This run uses the ASAP7 PDK with modified .lib files. The gates' delay, capacitance and power values were changed, so the results differ from those of the original ASAP7. The other PDK files (.lef, .gds, wire RC) are unchanged.

--- src/rtl/dpram_port_arbiter.sv ---
// Round-robin arbiter sharing both ports of a dual-port RAM among NREQ requesters.
// Up to two grants per cycle, same-address hazards held back, read data routed home via tags.
module dpram_port_arbiter #(
  parameter int NREQ   = 4,
  parameter int ADDR_W = 6,
  parameter int DATA_W = 8
) (
  input  logic                     clk,
  input  logic                     rst_n,
  input  logic [NREQ-1:0]          req,
  input  logic [NREQ-1:0]          req_we,
  input  logic [NREQ*ADDR_W-1:0]   req_addr,
  input  logic [NREQ*DATA_W-1:0]   req_wdata,
  output logic [NREQ-1:0]          gnt,
  output logic [NREQ-1:0]          rvalid,
  output logic [NREQ*DATA_W-1:0]   rdata,
  output logic                     ram_we1,
  output logic                     ram_we2,
  output logic [ADDR_W-1:0]        ram_adr1,
  output logic [ADDR_W-1:0]        ram_adr2,
  output logic [DATA_W-1:0]        ram_data1,
  output logic [DATA_W-1:0]        ram_data2,
  input  logic [DATA_W-1:0]        ram_q1,
  input  logic [DATA_W-1:0]        ram_q2
);
  localparam int PW = (NREQ > 1) ? $clog2(NREQ) : 1;
  localparam logic [NREQ-1:0] ONE_HOT0 = NREQ'(1'b1);

  // Index (base + k) modulo NREQ, k in 0..NREQ.
  function automatic logic [PW-1:0] rot(input logic [PW-1:0] base, input int k);
    int s;
    s = int'(base) + k;
    s = (s >= NREQ) ? (s - NREQ) : s;
    return s[PW-1:0];
  endfunction

  logic [PW-1:0]     r_ptr;
  logic              r_p1_s1_v, r_p1_s2_v, r_p2_s1_v, r_p2_s2_v;
  logic [PW-1:0]     r_p1_s1_id, r_p1_s2_id, r_p2_s1_id, r_p2_s2_id;
  logic              w_a_vld, w_b_vld, w_b_gnt, w_conflict, w_a_we, w_b_we;
  logic [PW-1:0]     w_a_id, w_b_id, w_last_id, w_id;
  logic [ADDR_W-1:0] w_a_addr, w_b_addr;
  logic [DATA_W-1:0] w_a_wdata, w_b_wdata;
  logic [NREQ-1:0]   w_a_oh, w_b_oh;

  // Rotating scan from r_ptr: first active requester is A (port 1), second is B (port 2).
  always_comb begin
    w_a_vld = 1'b0;
    w_a_id  = '0;
    w_b_vld = 1'b0;
    w_b_id  = '0;
    w_id    = '0;
    for (int k = 0; k < NREQ; k++) begin
      w_id    = rot(r_ptr, k);
      w_b_id  = (req[w_id] && w_a_vld && !w_b_vld) ? w_id : w_b_id;
      w_b_vld = w_b_vld | (req[w_id] & w_a_vld);
      w_a_id  = (req[w_id] && !w_a_vld) ? w_id : w_a_id;
      w_a_vld = w_a_vld | req[w_id];
    end
  end

  assign w_a_we    = req_we[w_a_id];
  assign w_b_we    = req_we[w_b_id];
  assign w_a_addr  = req_addr[w_a_id*ADDR_W +: ADDR_W];
  assign w_b_addr  = req_addr[w_b_id*ADDR_W +: ADDR_W];
  assign w_a_wdata = req_wdata[w_a_id*DATA_W +: DATA_W];
  assign w_b_wdata = req_wdata[w_b_id*DATA_W +: DATA_W];

  // B waits when it touches A's address and either side writes.
  assign w_conflict = w_b_vld && (w_a_addr == w_b_addr) && (w_a_we || w_b_we);
  assign w_b_gnt    = w_b_vld && !w_conflict;
  assign w_last_id  = w_b_gnt ? w_b_id : w_a_id;
  assign w_a_oh     = w_a_vld ? (ONE_HOT0 << w_a_id) : '0;
  assign w_b_oh     = w_b_gnt ? (ONE_HOT0 << w_b_id) : '0;
  assign gnt        = rst_n ? (w_a_oh | w_b_oh) : '0;

  // Pointer, registered RAM controls (idle ports hold address/data) and read-tag pipelines.
  always_ff @(posedge clk or negedge rst_n) begin
    if (!rst_n) begin
      r_ptr      <= '0;
      ram_we1    <= 1'b0;
      ram_we2    <= 1'b0;
      ram_adr1   <= '0;
      ram_adr2   <= '0;
      ram_data1  <= '0;
      ram_data2  <= '0;
      r_p1_s1_v  <= 1'b0;
      r_p1_s2_v  <= 1'b0;
      r_p2_s1_v  <= 1'b0;
      r_p2_s2_v  <= 1'b0;
      r_p1_s1_id <= '0;
      r_p1_s2_id <= '0;
      r_p2_s1_id <= '0;
      r_p2_s2_id <= '0;
    end else begin
      r_ptr      <= w_a_vld ? rot(w_last_id, 1) : r_ptr;
      ram_we1    <= w_a_vld & w_a_we;
      ram_adr1   <= w_a_vld ? w_a_addr : ram_adr1;
      ram_data1  <= w_a_vld ? w_a_wdata : ram_data1;
      ram_we2    <= w_b_gnt & w_b_we;
      ram_adr2   <= w_b_gnt ? w_b_addr : ram_adr2;
      ram_data2  <= w_b_gnt ? w_b_wdata : ram_data2;
      r_p1_s1_v  <= w_a_vld & ~w_a_we;
      r_p1_s1_id <= w_a_id;
      r_p1_s2_v  <= r_p1_s1_v;
      r_p1_s2_id <= r_p1_s1_id;
      r_p2_s1_v  <= w_b_gnt & ~w_b_we;
      r_p2_s1_id <= w_b_id;
      r_p2_s2_v  <= r_p2_s1_v;
      r_p2_s2_id <= r_p2_s1_id;
    end
  end

  // Return path: a valid stage-2 tag steers that port's RAM output to its requester.
  always_comb begin
    rvalid = '0;
    rdata  = '0;
    for (int i = 0; i < NREQ; i++) begin
      rvalid[i] = (r_p1_s2_v && (r_p1_s2_id == PW'(i))) ||
                  (r_p2_s2_v && (r_p2_s2_id == PW'(i)));
      rdata[i*DATA_W +: DATA_W] = (r_p1_s2_v && (r_p1_s2_id == PW'(i))) ? ram_q1 :
                                  (r_p2_s2_v && (r_p2_s2_id == PW'(i))) ? ram_q2 :
                                  {DATA_W{1'b0}};
    end
  end

endmodule

--- config.mk ---
export PLATFORM = asap7
export DESIGN_NAME = dpram_port_arbiter
export DESIGN_NICKNAME = d
export VERILOG_FILES = /design/src/rtl/dpram_port_arbiter.sv
export SDC_FILE = /design/constraint.sdc
export NUM_CORES = 1
export LEC_CHECK = 0
export BUFFER_PORTS_ARGS = -buffer_cell BUFx2_ASAP7_75t_R
export CAP_MARGIN = 20
export CORE_MARGIN = 1
export CORE_UTILIZATION = 45
export CORNER = TC
export CTS_CLUSTER_SIZE = 12
export DETAILED_ROUTE_END_ITERATION = 10
export GPL_TIMING_DRIVEN = 0
export HOLD_SLACK_MARGIN = 6.0
export MAX_ROUTING_LAYER = M5
export PLACE_DENSITY = 0.72
export SLEW_MARGIN = 5
export SYNTH_ARGS = -nofsm -noshare
export SYNTH_HDL_FRONTEND = slang
export SYNTH_SLANG_ARGS = --single-unit
export TC_NLDM_LIB_FILES = /design/modified/asap7sc7p5t_AO_RVT_TT_nldm_211120.lib /design/modified/asap7sc7p5t_INVBUF_RVT_TT_nldm_220122.lib /design/modified/asap7sc7p5t_OA_RVT_TT_nldm_211120.lib /design/modified/asap7sc7p5t_SIMPLE_RVT_TT_nldm_211120.lib /design/modified/asap7sc7p5t_SEQ_RVT_TT_nldm_220123.lib
--- constraint.sdc ---
# times in ps, capacitances in fF
create_clock -name clk -period 1865 [get_ports clk]
set_input_delay 373 -clock clk [delete_from_list [all_inputs] [get_ports clk]]
set_output_delay 373 -clock clk [all_outputs]
set_load 5 [all_outputs]
--- asap7_excerpts/config.mk ---
# Some lines of asap7/config.mk
# A value set with ?= is a default, which the design's own settings replace.
export DONT_USE_CELLS          = *x1p*_ASAP7* *xp*_ASAP7*
export DONT_USE_CELLS          += SDF* ICG*
export MIN_ROUTING_LAYER       ?= M2
export MIN_CLK_ROUTING_LAYER   ?= M4
export MAX_ROUTING_LAYER       ?= M7
--- asap7_excerpts/tech.lef ---
# Some lines of asap7/lef/asap7_tech_1x_201209.lef
LAYER M2
  TYPE ROUTING ;
  DIRECTION HORIZONTAL ;
  WIDTH 0.018 ;
  PITCH 0.045 0.036 ;
END M2
LAYER M3
  TYPE ROUTING ;
  DIRECTION VERTICAL ;
  PITCH 0.036 ;
  WIDTH 0.018 ;
END M3
LAYER M4
  TYPE ROUTING ;
  DIRECTION HORIZONTAL ;
  PITCH 0.048 ;
  WIDTH 0.024 ;
END M4
LAYER M5
  TYPE ROUTING ;
  DIRECTION VERTICAL ;
  PITCH 0.048 ;
  WIDTH 0.024 ;
END M5
LAYER M6
  TYPE ROUTING ;
  DIRECTION HORIZONTAL ;
  PITCH 0.064 ;
  WIDTH 0.032 ;
END M6
LAYER M7
  TYPE ROUTING ;
  DIRECTION VERTICAL ;
  PITCH 0.064 ;
  WIDTH 0.032 ;
  TYPE ROUTING ;
  DIRECTION VERTICAL ;
END M7
# Some lines of asap7/lef/asap7sc7p5t_28_R_1x_220121a.lef
SITE asap7sc7p5t
  CLASS CORE ;
  SIZE 0.054 BY 0.270 ;
END asap7sc7p5t
--- asap7_excerpts/setRC.tcl ---
# Some lines of asap7/setRC.tcl
# Resistance in kohm and capacitance in fF, per um of wire. Final timing uses extracted values instead.
set_layer_rc -layer M2 -resistance 4.62311E-02 -capacitance 1.84542E-01
set_layer_rc -layer M3 -resistance 3.63251E-02 -capacitance 1.53955E-01
set_layer_rc -layer M4 -resistance 2.03083E-02 -capacitance 1.89434E-01
set_layer_rc -layer M5 -resistance 1.93005E-02 -capacitance 1.71593E-01
set_layer_rc -layer M6 -resistance 1.18619E-02 -capacitance 1.76146E-01
set_layer_rc -layer M7 -resistance 1.25311E-02 -capacitance 1.47030E-01
set_wire_rc -signal -resistance 3.23151E-02 -capacitance 1.73323E-01
set_wire_rc -clock -resistance 5.13971E-02 -capacitance 1.44549E-01
--- asap7_excerpts/modified/cells.lib ---
/* modified .lib: these are not the original PDK's values */
/* An excerpt, not the whole library; the values are the modified ones that the flow read. Cells:
   for some kinds of gate, the type with the most instances after synthesis. It also covers part of
   the worst setup path after layout. Delay tables are given for some arcs of that path, cut to the
   rows and columns near its slews and loads. Of an arc's conditions, only those that set its delay
   on the path are kept. Further tables are examples, with their first few index points only. Units
   and nominal conditions, the same in each file, are given once. Everything else is left out. */
/* /design/modified/asap7sc7p5t_AO_RVT_TT_nldm_211120.lib (modified) */
library (asap7sc7p5t_AO_RVT_TT_nldm_211120) {
  delay_model : table_lookup;
  capacitive_load_unit (1,ff);
  leakage_power_unit : "1pW";
  time_unit : "1ps";
  voltage_unit : "1V";
  input_threshold_pct_fall : 50;
  input_threshold_pct_rise : 50;
  nom_voltage : 0.7;
  output_threshold_pct_fall : 50;
  output_threshold_pct_rise : 50;
  slew_lower_threshold_pct_fall : 10;
  slew_lower_threshold_pct_rise : 10;
  slew_upper_threshold_pct_fall : 90;
  slew_upper_threshold_pct_rise : 90;
  lu_table_template (delay_template_7x7_x1) {
    variable_1 : input_net_transition;
    variable_2 : total_output_net_capacitance;
  }
  power_lut_template (power_template_7x7_x1) {
    variable_1 : input_transition_time;
    variable_2 : total_output_net_capacitance;
  }
  cell (AO21x1_ASAP7_75t_R) {
    area : 0.08748;
    leakage_power () {
      value : 207.479;
    }
    pin (Y) {
      direction : output;
      function : "(A1 * A2) + (B)";
      max_capacitance : 46.08;
      internal_power () {
        related_pin : "B";
        when : "(!A1 * !A2)";
        rise_power (power_template_7x7_x1) {
          index_1 ("5, 10");
          index_2 ("0.72, 1.44");
          values ( \
            "0.0525574, 0.0546655", \
            "0.0503942, 0.0523832" \
          );
        }
      }
    }
    pin (A1) {
      direction : input;
      capacitance : 0.422579;
      rise_capacitance : 0.422579;
      fall_capacitance : 0.416084;
    }
    pin (A2) {
      direction : input;
      capacitance : 0.433215;
      rise_capacitance : 0.433215;
      fall_capacitance : 0.432904;
    }
    pin (B) {
      direction : input;
      capacitance : 0.43376;
      rise_capacitance : 0.429028;
      fall_capacitance : 0.43376;
    }
  }
  cell (AOI221x1_ASAP7_75t_R) {
    area : 0.20412;
    pin (Y) {
      direction : output;
      function : "(!A1 * !B1 * !C) + (!A1 * !B2 * !C) + (!A2 * !B1 * !C) + (!A2 * !B2 * !C)";
      max_capacitance : 46.08;
      timing () {
        related_pin : "C";
        timing_sense : negative_unate;
        timing_type : combinational;
        when : "(A1 * !A2 * B1 * !B2)";
        cell_fall (delay_template_7x7_x1) {
          index_1 ("10, 20, 40");
          index_2 ("0.72, 1.44, 2.88");
          values ( \
            "12.6385, 16.8583, 24.719", \
            "16.2038, 20.4514, 28.399", \
            "21.4455, 27.0963, 36.0194" \
          );
        }
      }
    }
    pin (A1) {
      direction : input;
      capacitance : 0.670531;
      rise_capacitance : 0.657833;
      fall_capacitance : 0.670531;
    }
    pin (A2) {
      direction : input;
      capacitance : 0.634951;
      rise_capacitance : 0.628358;
      fall_capacitance : 0.634951;
    }
    pin (B1) {
      direction : input;
      capacitance : 0.67029;
      rise_capacitance : 0.660834;
      fall_capacitance : 0.67029;
    }
    pin (B2) {
      direction : input;
      capacitance : 0.63924;
      rise_capacitance : 0.634524;
      fall_capacitance : 0.63924;
    }
    pin (C) {
      direction : input;
      capacitance : 0.660633;
      rise_capacitance : 0.660633;
      fall_capacitance : 0.660074;
    }
  }
}
/* /design/modified/asap7sc7p5t_INVBUF_RVT_TT_nldm_220122.lib (modified) */
library (asap7sc7p5t_INVBUF_RVT_TT_nldm_211120) {
  lu_table_template (delay_template_7x7_x1) {
    variable_1 : input_net_transition;
    variable_2 : total_output_net_capacitance;
  }
  power_lut_template (power_template_7x7_x1) {
    variable_1 : input_transition_time;
    variable_2 : total_output_net_capacitance;
  }
  cell (BUFx2_ASAP7_75t_R) {
    area : 0.0729;
    leakage_power () {
      value : 151.433;
    }
    pin (Y) {
      direction : output;
      function : "A";
      max_capacitance : 92.16;
      internal_power () {
        related_pin : "A";
        rise_power (power_template_7x7_x1) {
          index_1 ("5, 10");
          index_2 ("1.44, 2.88, 5.76");
          values ( \
            "0.166841, 0.17482, 0.182025", \
            "0.163342, 0.170658, 0.178817" \
          );
        }
      }
    }
    pin (A) {
      direction : input;
      capacitance : 0.55565;
      rise_capacitance : 0.55565;
      fall_capacitance : 0.555599;
    }
  }
  cell (BUFx6f_ASAP7_75t_R) {
    area : 0.1458;
    pin (Y) {
      direction : output;
      function : "A";
      max_capacitance : 184.32;
      timing () {
        related_pin : "A";
        timing_sense : positive_unate;
        timing_type : combinational;
        cell_rise (delay_template_7x7_x1) {
          index_1 ("10, 20, 40");
          index_2 ("5.76, 11.52");
          values ( \
            "32.7753, 40.1853", \
            "38.51, 45.8892", \
            "47.3118, 54.7721" \
          );
        }
      }
    }
    pin (A) {
      direction : input;
      capacitance : 1.25098;
      rise_capacitance : 1.24976;
      fall_capacitance : 1.25098;
    }
  }
  cell (INVx1_ASAP7_75t_R) {
    area : 0.04374;
    leakage_power () {
      value : 50.1356;
    }
    pin (Y) {
      direction : output;
      function : "!A";
      max_capacitance : 46.08;
    }
    pin (A) {
      direction : input;
      capacitance : 0.52074;
      rise_capacitance : 0.52074;
      fall_capacitance : 0.520503;
    }
  }
  cell (INVx5_ASAP7_75t_R) {
    area : 0.10206;
    pin (Y) {
      direction : output;
      function : "!A";
      max_capacitance : 184.32;
      timing () {
        related_pin : "A";
        timing_sense : negative_unate;
        timing_type : combinational;
        cell_rise (delay_template_7x7_x1) {
          index_1 ("20, 40, 80, 160");
          index_2 ("2.88, 5.76, 11.52");
          values ( \
            "14.5544, 19.0851, 26.1657", \
            "19.4078, 25.7803, 35.3791", \
            "26.077, 34.9896, 48.3455", \
            "35.1673, 47.3383, 65.8673" \
          );
        }
      }
    }
    pin (A) {
      direction : input;
      capacitance : 2.44229;
      rise_capacitance : 2.44184;
      fall_capacitance : 2.44229;
    }
  }
}
/* /design/modified/asap7sc7p5t_OA_RVT_TT_nldm_211120.lib (modified) */
library (asap7sc7p5t_OA_RVT_TT_nldm_211120) {
  lu_table_template (delay_template_7x7_x1) {
    variable_1 : input_net_transition;
    variable_2 : total_output_net_capacitance;
  }
  cell (OA21x2_ASAP7_75t_R) {
    area : 0.10206;
    leakage_power () {
      value : 375.204;
    }
    pin (Y) {
      direction : output;
      function : "(A1 * B) + (A2 * B)";
      max_capacitance : 92.16;
    }
    pin (A1) {
      direction : input;
      capacitance : 0.477028;
      rise_capacitance : 0.470545;
      fall_capacitance : 0.477028;
    }
    pin (A2) {
      direction : input;
      capacitance : 0.503006;
      rise_capacitance : 0.502175;
      fall_capacitance : 0.503006;
    }
    pin (B) {
      direction : input;
      capacitance : 0.492482;
      rise_capacitance : 0.492482;
      fall_capacitance : 0.485995;
    }
  }
  cell (OA222x2_ASAP7_75t_R) {
    area : 0.17496;
    pin (Y) {
      direction : output;
      function : "(A1 * B1 * C1) + (A1 * B1 * C2) + (A1 * B2 * C1) + (A1 * B2 * C2) + (A2 * B1 * C1) + (A2 * B1 * C2) + (A2 * B2 * C1) + (A2 * B2 * C2)";
      max_capacitance : 92.16;
      timing () {
        related_pin : "A2";
        timing_sense : positive_unate;
        timing_type : combinational;
        when : "(!A1 * !B1 * B2 * !C1 * C2)";
        cell_rise (delay_template_7x7_x1) {
          index_1 ("5, 10, 20");
          index_2 ("5.76, 11.52");
          values ( \
            "48.1439, 61.7563", \
            "49.6207, 63.2546", \
            "52.7034, 66.338" \
          );
        }
      }
    }
    pin (A1) {
      direction : input;
      capacitance : 0.506601;
      rise_capacitance : 0.5065;
      fall_capacitance : 0.506601;
    }
    pin (A2) {
      direction : input;
      capacitance : 0.46907;
      rise_capacitance : 0.463217;
      fall_capacitance : 0.46907;
    }
    pin (B1) {
      direction : input;
      capacitance : 0.468353;
      rise_capacitance : 0.468353;
      fall_capacitance : 0.462808;
    }
    pin (B2) {
      direction : input;
      capacitance : 0.429064;
      rise_capacitance : 0.428267;
      fall_capacitance : 0.429064;
    }
    pin (C1) {
      direction : input;
      capacitance : 0.471695;
      rise_capacitance : 0.471695;
      fall_capacitance : 0.465456;
    }
    pin (C2) {
      direction : input;
      capacitance : 0.443061;
      rise_capacitance : 0.443061;
      fall_capacitance : 0.44274;
    }
  }
}
/* /design/modified/asap7sc7p5t_SIMPLE_RVT_TT_nldm_211120.lib (modified) */
library (asap7sc7p5t_SIMPLE_RVT_TT_nldm_211120) {
  lu_table_template (delay_template_7x7_x1) {
    variable_1 : input_net_transition;
    variable_2 : total_output_net_capacitance;
  }
  cell (AND2x2_ASAP7_75t_R) {
    area : 0.08748;
    leakage_power () {
      value : 161.769;
    }
    pin (Y) {
      direction : output;
      function : "(A * B)";
      max_capacitance : 92.16;
      timing () {
        related_pin : "A";
        timing_sense : positive_unate;
        timing_type : combinational;
        cell_rise (delay_template_7x7_x1) {
          index_1 ("5, 10");
          index_2 ("1.44, 2.88");
          values ( \
            "28.4513, 33.6977", \
            "30.2248, 35.4554" \
          );
        }
      }
    }
    pin (A) {
      direction : input;
      capacitance : 0.502659;
      rise_capacitance : 0.502659;
      fall_capacitance : 0.488907;
    }
    pin (B) {
      direction : input;
      capacitance : 0.547375;
      rise_capacitance : 0.547066;
      fall_capacitance : 0.547375;
    }
  }
  cell (MAJx2_ASAP7_75t_R) {
    area : 0.13122;
    leakage_power () {
      value : 194.675;
    }
    pin (Y) {
      direction : output;
      function : "(A * B) + (A * C) + (B * C)";
      max_capacitance : 92.16;
      timing () {
        related_pin : "A";
        timing_sense : positive_unate;
        timing_type : combinational;
        cell_rise (delay_template_7x7_x1) {
          index_1 ("5, 10");
          index_2 ("1.44, 2.88, 5.76");
          values ( \
            "27.4762, 32.3518, 40.6301", \
            "29.3465, 34.2124, 42.4903" \
          );
        }
      }
    }
    pin (A) {
      direction : input;
      capacitance : 0.501999;
      rise_capacitance : 0.501693;
      fall_capacitance : 0.501999;
    }
    pin (B) {
      direction : input;
      capacitance : 0.947276;
      rise_capacitance : 0.939767;
      fall_capacitance : 0.947276;
    }
    pin (C) {
      direction : input;
      capacitance : 0.805568;
      rise_capacitance : 0.805568;
      fall_capacitance : 0.80487;
    }
  }
  cell (NAND2x1_ASAP7_75t_R) {
    area : 0.08748;
    leakage_power () {
      value : 128.642;
    }
    pin (Y) {
      direction : output;
      function : "(!A) + (!B)";
      max_capacitance : 46.08;
    }
    pin (A) {
      direction : input;
      capacitance : 0.802048;
      rise_capacitance : 0.802048;
      fall_capacitance : 0.772717;
    }
    pin (B) {
      direction : input;
      capacitance : 0.802168;
      rise_capacitance : 0.800963;
      fall_capacitance : 0.802168;
    }
  }
  cell (NAND2x2_ASAP7_75t_R) {
    area : 0.1458;
    pin (Y) {
      direction : output;
      function : "(!A) + (!B)";
      max_capacitance : 92.16;
      timing () {
        related_pin : "A";
        timing_sense : negative_unate;
        timing_type : combinational;
        cell_fall (delay_template_7x7_x1) {
          index_1 ("40, 80");
          index_2 ("5.76, 11.52, 23.04");
          values ( \
            "31.7672, 45.3151, 69.9891", \
            "40.0455, 56.3343, 83.8663" \
          );
        }
      }
    }
    pin (A) {
      direction : input;
      capacitance : 1.55686;
      rise_capacitance : 1.55686;
      fall_capacitance : 1.49651;
    }
    pin (B) {
      direction : input;
      capacitance : 1.65201;
      rise_capacitance : 1.65089;
      fall_capacitance : 1.65201;
    }
  }
  cell (NOR2x1_ASAP7_75t_R) {
    area : 0.08748;
    leakage_power () {
      value : 138.686;
    }
    pin (Y) {
      direction : output;
      function : "(!A * !B)";
      max_capacitance : 46.08;
    }
    pin (A) {
      direction : input;
      capacitance : 0.781061;
      rise_capacitance : 0.75172;
      fall_capacitance : 0.781061;
    }
    pin (B) {
      direction : input;
      capacitance : 0.7934;
      rise_capacitance : 0.7934;
      fall_capacitance : 0.791474;
    }
  }
  cell (NOR2x2_ASAP7_75t_R) {
    area : 0.1458;
    pin (Y) {
      direction : output;
      function : "(!A * !B)";
      max_capacitance : 92.16;
      timing () {
        related_pin : "B";
        timing_sense : negative_unate;
        timing_type : combinational;
        cell_rise (delay_template_7x7_x1) {
          index_1 ("5, 10, 20");
          index_2 ("1.44, 2.88");
          values ( \
            "10.182, 13.7259", \
            "12.067, 15.7055", \
            "15.1624, 19.5322" \
          );
        }
      }
    }
    pin (A) {
      direction : input;
      capacitance : 1.50602;
      rise_capacitance : 1.45286;
      fall_capacitance : 1.50602;
    }
    pin (B) {
      direction : input;
      capacitance : 1.59965;
      rise_capacitance : 1.59965;
      fall_capacitance : 1.59395;
    }
  }
  cell (OR3x1_ASAP7_75t_R) {
    area : 0.08748;
    leakage_power () {
      value : 107.677;
    }
    pin (Y) {
      direction : output;
      function : "(A) + (B) + (C)";
      max_capacitance : 46.08;
    }
    pin (A) {
      direction : input;
      capacitance : 0.449547;
      rise_capacitance : 0.449547;
      fall_capacitance : 0.447953;
    }
    pin (B) {
      direction : input;
      capacitance : 0.420327;
      rise_capacitance : 0.411725;
      fall_capacitance : 0.420327;
    }
    pin (C) {
      direction : input;
      capacitance : 0.420544;
      rise_capacitance : 0.411139;
      fall_capacitance : 0.420544;
    }
  }
  cell (OR4x1_ASAP7_75t_R) {
    area : 0.10206;
    pin (Y) {
      direction : output;
      function : "(A) + (B) + (C) + (D)";
      max_capacitance : 46.08;
      timing () {
        related_pin : "A";
        timing_sense : positive_unate;
        timing_type : combinational;
        cell_fall (delay_template_7x7_x1) {
          index_1 ("10, 20, 40, 80");
          index_2 ("0.72, 1.44, 2.88, 5.76");
          values ( \
            "46.213, 51.992, 61.3791, 77.0472", \
            "49.5219, 55.3137, 64.6635, 80.3489", \
            "57.6622, 63.4129, 72.6897, 88.3873", \
            "70.0668, 75.9764, 85.8769, 102.041" \
          );
        }
      }
    }
    pin (A) {
      direction : input;
      capacitance : 0.453093;
      rise_capacitance : 0.453093;
      fall_capacitance : 0.450298;
    }
    pin (B) {
      direction : input;
      capacitance : 0.41941;
      rise_capacitance : 0.411216;
      fall_capacitance : 0.41941;
    }
    pin (C) {
      direction : input;
      capacitance : 0.416311;
      rise_capacitance : 0.408142;
      fall_capacitance : 0.416311;
    }
    pin (D) {
      direction : input;
      capacitance : 0.431096;
      rise_capacitance : 0.421642;
      fall_capacitance : 0.431096;
    }
  }
  cell (TIEHIx1_ASAP7_75t_R) {
    area : 0.04374;
    leakage_power () {
      value : 1.22757;
    }
    pin (H) {
      direction : output;
      function : "1";
    }
  }
  cell (XNOR2x2_ASAP7_75t_R) {
    area : 0.16038;
    leakage_power () {
      value : 402.113;
    }
    pin (Y) {
      direction : output;
      function : "(A * B) + (!A * !B)";
      max_capacitance : 92.16;
      timing () {
        related_pin : "A";
        timing_sense : positive_unate;
        timing_type : combinational;
        when : "B";
        cell_rise (delay_template_7x7_x1) {
          index_1 ("5, 10");
          index_2 ("1.44, 2.88");
          values ( \
            "26.366, 30.8157", \
            "27.7562, 32.2053" \
          );
        }
      }
    }
    pin (A) {
      direction : input;
      capacitance : 0.904569;
      rise_capacitance : 0.900605;
      fall_capacitance : 0.904569;
    }
    pin (B) {
      direction : input;
      capacitance : 0.874524;
      rise_capacitance : 0.874524;
      fall_capacitance : 0.777266;
    }
  }
}
/* /design/modified/asap7sc7p5t_SEQ_RVT_TT_nldm_220123.lib (modified) */
library (asap7sc7p5t_SEQ_RVT_TT_nldm_220123) {
  lu_table_template (delay_template_7x7) {
    variable_1 : input_net_transition;
    variable_2 : total_output_net_capacitance;
  }
  power_lut_template (passive_power_template_7x1) {
    variable_1 : input_transition_time;
  }
  cell (DFFASRHQNx1_ASAP7_75t_R) {
    area : 0.37908;
    leakage_power () {
      value : 487.658;
    }
    pin (QN) {
      direction : output;
      function : "IQN";
      max_capacitance : 46.08;
      timing () {
        related_pin : "CLK";
        timing_sense : non_unate;
        timing_type : rising_edge;
        cell_rise (delay_template_7x7) {
          index_1 ("5, 10");
          index_2 ("0.72, 1.44, 2.88");
          values ( \
            "55.3889, 60.9904, 70.2017", \
            "57.2516, 62.8512, 72.0688" \
          );
        }
      }
    }
    pin (CLK) {
      direction : input;
      capacitance : 0.374948;
      rise_capacitance : 0.374948;
      fall_capacitance : 0.373488;
      internal_power () {
        when : "(!D * !RESETN * !SETN * !QN)";
        rise_power (passive_power_template_7x1) {
          index_1 ("5, 10, 20");
          values ( \
            "0.149528, 0.1479, 0.145168" \
          );
        }
      }
    }
    pin (D) {
      direction : input;
      capacitance : 0.45496;
      rise_capacitance : 0.45496;
      fall_capacitance : 0.452592;
    }
    pin (RESETN) {
      direction : input;
      capacitance : 0.59923;
      rise_capacitance : 0.59923;
      fall_capacitance : 0.597232;
    }
    pin (SETN) {
      direction : input;
      capacitance : 0.874355;
      rise_capacitance : 0.872564;
      fall_capacitance : 0.874355;
    }
    ff (IQN,IQNN) {
      clear : "!SETN";
      clocked_on : "CLK";
      next_state : "!D";
      preset : "!RESETN";
    }
  }
}
The following results are with the modified .lib, not the original.
# == Cells and area after synthesis, for the excerpt's cell types ==
# synth_cells_by_type
cell_type,count,area_um2
BUFx2,65,4.738
INVx1,53,2.318
AO21x1,48,4.199
AND2x2,47,4.112
DFFASRHQNx1,44,16.680
OR3x1,25,2.187
OA21x2,17,1.735
NAND2x1,13,1.137
BUFx6f,12,1.750
NOR2x1,9,0.787
INVx5,3,0.306
AOI221x1,2,0.408
XNOR2x2,2,0.321
OA222x2,1,0.175
NAND2x2,1,0.146
NOR2x2,1,0.146
MAJx2,1,0.131
OR4x1,1,0.102
TIEHIx1,1,0.044
other types (27),167,21.301
total,513,62.723

# == Cell delays on the worst setup path of the routed design ==
# Loads are pin plus wire capacitance. Wire resistance can move a delay away from a plain table lookup.
# layout_path_start
kind,in2out
input_arrival_ps,373.0
# layout_arcs
cell_type,pins,edge_in_out,input_wire_delay_ps,input_slew_ps,load_cap_fF,arc_delay_ps,out_arrival_ps
BUFx2,A -> Y,fall -> fall,0.0,0.1,1.24,28.5,401.6
BUFx3,A -> Y,fall -> fall,0.1,15.5,7.16,48.1,449.8
NAND2x1,A -> Y,fall -> rise,0.4,37.4,1.69,37.9,488.1
OA21x2,A2 -> Y,rise -> rise,0.1,40.3,0.59,30.6,518.7
OA222x2,A2 -> Y,rise -> rise,0.0,10.0,7.19,52.4,571.2
NAND2x2,A -> Y,rise -> fall,0.8,45.3,10.18,42.6,614.6
INVx5,A -> Y,fall -> rise,1.6,63.2,3.86,25.8,642.0
BUFx6f,A -> Y,rise -> rise,0.3,30.2,8.89,46.5,688.9
AOI221x1,C -> Y,rise -> fall,1.3,32.2,0.68,19.1,709.3
OR4x1,A -> Y,fall -> fall,0.1,31.2,1.53,60.3,769.7
OA221x2,C -> Y,fall -> fall,0.3,28.5,2.48,38.3,808.2
AO31x2,A1 -> Y,fall -> fall,0.5,19.1,3.72,28.1,836.8
BUFx6f,A -> Y,fall -> fall,0.4,19.2,7.16,41.7,878.9
OA33x2,A3 -> Y,fall -> fall,0.5,23.0,1.69,48.5,927.9
NOR2x2,B -> Y,fall -> rise,0.1,19.5,1.01,13.7,941.8
BUFx2,A -> Y,rise -> rise,0.1,18.6,5.21,51.8,993.7
# layout_capture
t_arrival_ps,994.2
t_required_ps,1492.0
path_slack_ps,497.8

The following results are with the modified .lib, not the original.
==> results.toml <==
[worst_setup_path]
r2r_setup_slack_ps = 1208
max_stage_delay_ps = 60
crit_chain = "BUFx2, BUFx3, NAND2x1, OA21x2, OA222x2, NAND2x2, INVx5, BUFx6f, AOI221x1, OR4x1, OA221x2, AO31x2, BUFx6f, OA33x2, NOR2x2, BUFx2"
critPathLaunch = "req[0]"
worst-path-max-fanout = 10
path_class = "primary input to output pin"
r2r_end = "ram_data2[6]$_DFFE_PN0P_"
worst_path_max_delay_cell = "OR4x1"
endpoint_kind = "output pin"
start_kind = "primary input"
endpoint = "gnt[0]"
r2r-start = "r_ptr[1]$_DFFE_PN0P_"
required_ps = 1492
cp.arrival_ps = 994
reg2reg_depth = 13

[yosys]
synthTopCellsByCount = "65 x BUFx2, 53 x INVx1, 48 x AO21x1, 47 x AND2x2, 44 x DFFASRHQNx1"
syn_area_per_cell_um2 = 0.122
synth_ff_type = "DFFASRHQNx1"
ys_warn_count = 1
synth-seq-cells = 44
netlist_instances = 513
synth_cell_types = 46
synth.most_common_cell = "BUFx2"
synth_area_leaders = "DFFASRHQNx1 27%, BUFx2 7.6%, AO21x1 6.7%, AO22x1 6.7%, AND2x2 6.6%"
synth_area_leader_cell = "DFFASRHQNx1"
async_reset_ff_frac = 1.00
ys_seq_area_frac = 0.266
syn_area_um2 = 62.7
synth_top_area_share = 0.266

[routing]
routed-wl-m3_um = 802
vias = 5604
drc = 0
wl_m4_um = 155
wirelength_um = 1650
wl_per_cell_um = 2.05
drt-m2-wl_um = 606
drt-vias-per-instance = 6.99
drtIter0Drc = 99
postRouteAntennaNets = 0
first_pass_iters = 4

[sta]
hold_viol_final = 0
finalClockSkew_ps = 6.52
setup_viol = 0
layout_min_cycle_time_ps = 1367
worst_pin_slew_ps = 83.5
setup_slack_ps = 498
whs_ps = 47.3
final.period_utilization = 0.733
tns_ps = 0
rsz0062_at_grt = "no"
maxSlewHeadroom = 0.739
clock.fmax_mhz = 731
drv_slew = 0

[place]
place_congestion = 0.638
placed_cells = 792
dp_hpwl_um = 1320
port_buffers = 150
pre_cts_slack_ps = 498

[worst_hold_path]
hp-class = "flop to flop"
hold_path_depth = 1

[grt]
grt_pass1_wl_um = 2580
busiest_layer = "M2"
use_m4 = 0.0186
gr-usage-m3 = 0.213
m2_usage = 0.234
grt_max_degree = 48
grt_pass1_vias = 5314
grtUsageTotal = 0.135
gr-total-overflow = 0

[die]
row_count = 43
initial_core_util = 0.459
die-area_um2 = 191
die_y_um = 13.8
core_um2 = 137
die_w_um = 13.8
ios = 152

[pwr]
total_leakage_power_uw = 0.0829
ir_drop_mv = 0.819
powerDensity_nw_per_um2 = 2830

[clock_tree]
clk_pin_slew_worst_paths_ps = 39
cts_buffers = 5
clock-root-buffer = "BUFx4"
cts_resized = 0
cts_tree = "built"
clockBufferDepth = 2
postCtsSetupBuffers = 0
clock-sinks = 44
h-tree-depth = 2
postCtsHoldBufs = 0
clk_latency_ps = 104

[layout]
final_util = 0.579
layout.nets = 797
diodes = 0
drive_gt1_frac = 0.499
area_growth_pct = 26.3
final_cells = 802

[flow_run]
max_cap_violations = 0

[run_status]
status = "finished, final reports clean"
-- metal layers --
layer / vias up / share of wire
M1: 2154 / -
M4: 95 / 0.094
M7: - / 0
M3: 419 / 0.49
M2: 2936 / 0.37
M6: 0 / 0
M5: 0 / 0.050
-- cell usage in the layout (no fill, tap or decap), types with 3 or more instances in the layout --
cell type and instances:
AND2x2 47, AND3x1 27, AO211x2 4, AO21x1 48, AO221x1 9, AO222x2 7
AO22x1 32, AO32x1 5, AOI211x1 13, AOI21x1 9, BUFx2 215, BUFx3 5
BUFx4 5, BUFx6f 12, DFFASRHQNx1 44, INVx1 54, INVx5 3, NAND2x1 13
NOR2x1 9, NOR3x1 3, OA211x2 15, OA21x2 17, OA33x2 4, OAI21x1 16
OR3x1 25, TIEHIx1 44
-- kinds of logic after synthesis --
logic type | count (synthesis) | share of synthesized area
compound gates | 187 | 0.369
xor+xnor | 2 | 0.00511
fa+ha+maj | 1 | 0.00209
buf+inv | 141 | 0.156
flops | 44 | 0.266
other cells | 1 | 0.000697
simple gates | 137 | 0.201
-- through the flow --
step / area (um2) / total power, uW
global placement: 78.0 / 209
CTS: 78.8 / 225
floorplan: 64.6 / 171
global route: 79.2 / 235
detailed placement: 78.0 / 211
finish: 79.2 / 224
-- flip-flops by register name (all words and copies together) (netlist names), 2 cells and up --
name        count
ram_data1       8
ram_data2       8
ram_adr1        6
ram_adr2        6
r_p1_s1_id      2
r_p1_s2_id      2
r_p2_s1_id      2
r_p2_s2_id      2
r_ptr           2
-- how the worst min path moves through the flow --
| stage | from | end |
|---|---|---|
| floorplan | r_p1_s1_id[0]$_DFF_PN0_ | r_p1_s2_id[0]$_DFF_PN0_ |
| global placement | r_p2_s1_id[1]$_DFF_PN0_ | r_p2_s2_id[1]$_DFF_PN0_ |
| detailed placement | r_p1_s1_id[1]$_DFF_PN0_ | r_p1_s2_id[1]$_DFF_PN0_ |
| CTS | r_p2_s1_id[0]$_DFF_PN0_ | r_p2_s2_id[0]$_DFF_PN0_ |
| global route | r_p1_s1_id[1]$_DFF_PN0_ | r_p1_s2_id[1]$_DFF_PN0_ |
| finish | r_p2_s1_id[0]$_DFF_PN0_ | r_p2_s2_id[0]$_DFF_PN0_ |
-- critical path, delay by kind of cell --
kind / cells / cell delay, ps
buf+inv: 6 / 243
simple gates: 4 / 154
compound gates: 6 / 217
-- cell type report --
type | count | area, um2
Fill cell | 795 | 57.5
Multi-Input combinational cell | 327 | 36.2
Sequential cell | 44 | 16.7
Timing Repair Buffer | 152 | 11.3
Buffer | 83 | 7.04
Inverter | 58 | 2.77
Tap cell | 86 | 2.51
Tie cell | 44 | 1.92
Clock buffer | 6 | 0.627
Clock inverter | 2 | 0.117
-- power breakdown --
group / internal (uW) / switching, uW
sequential: 26.8 / 6.18
combinational: 72.2 / 105
clock: 5.74 / 8.07
total: 105 / 120
Power figures use the tool's default switching activity.
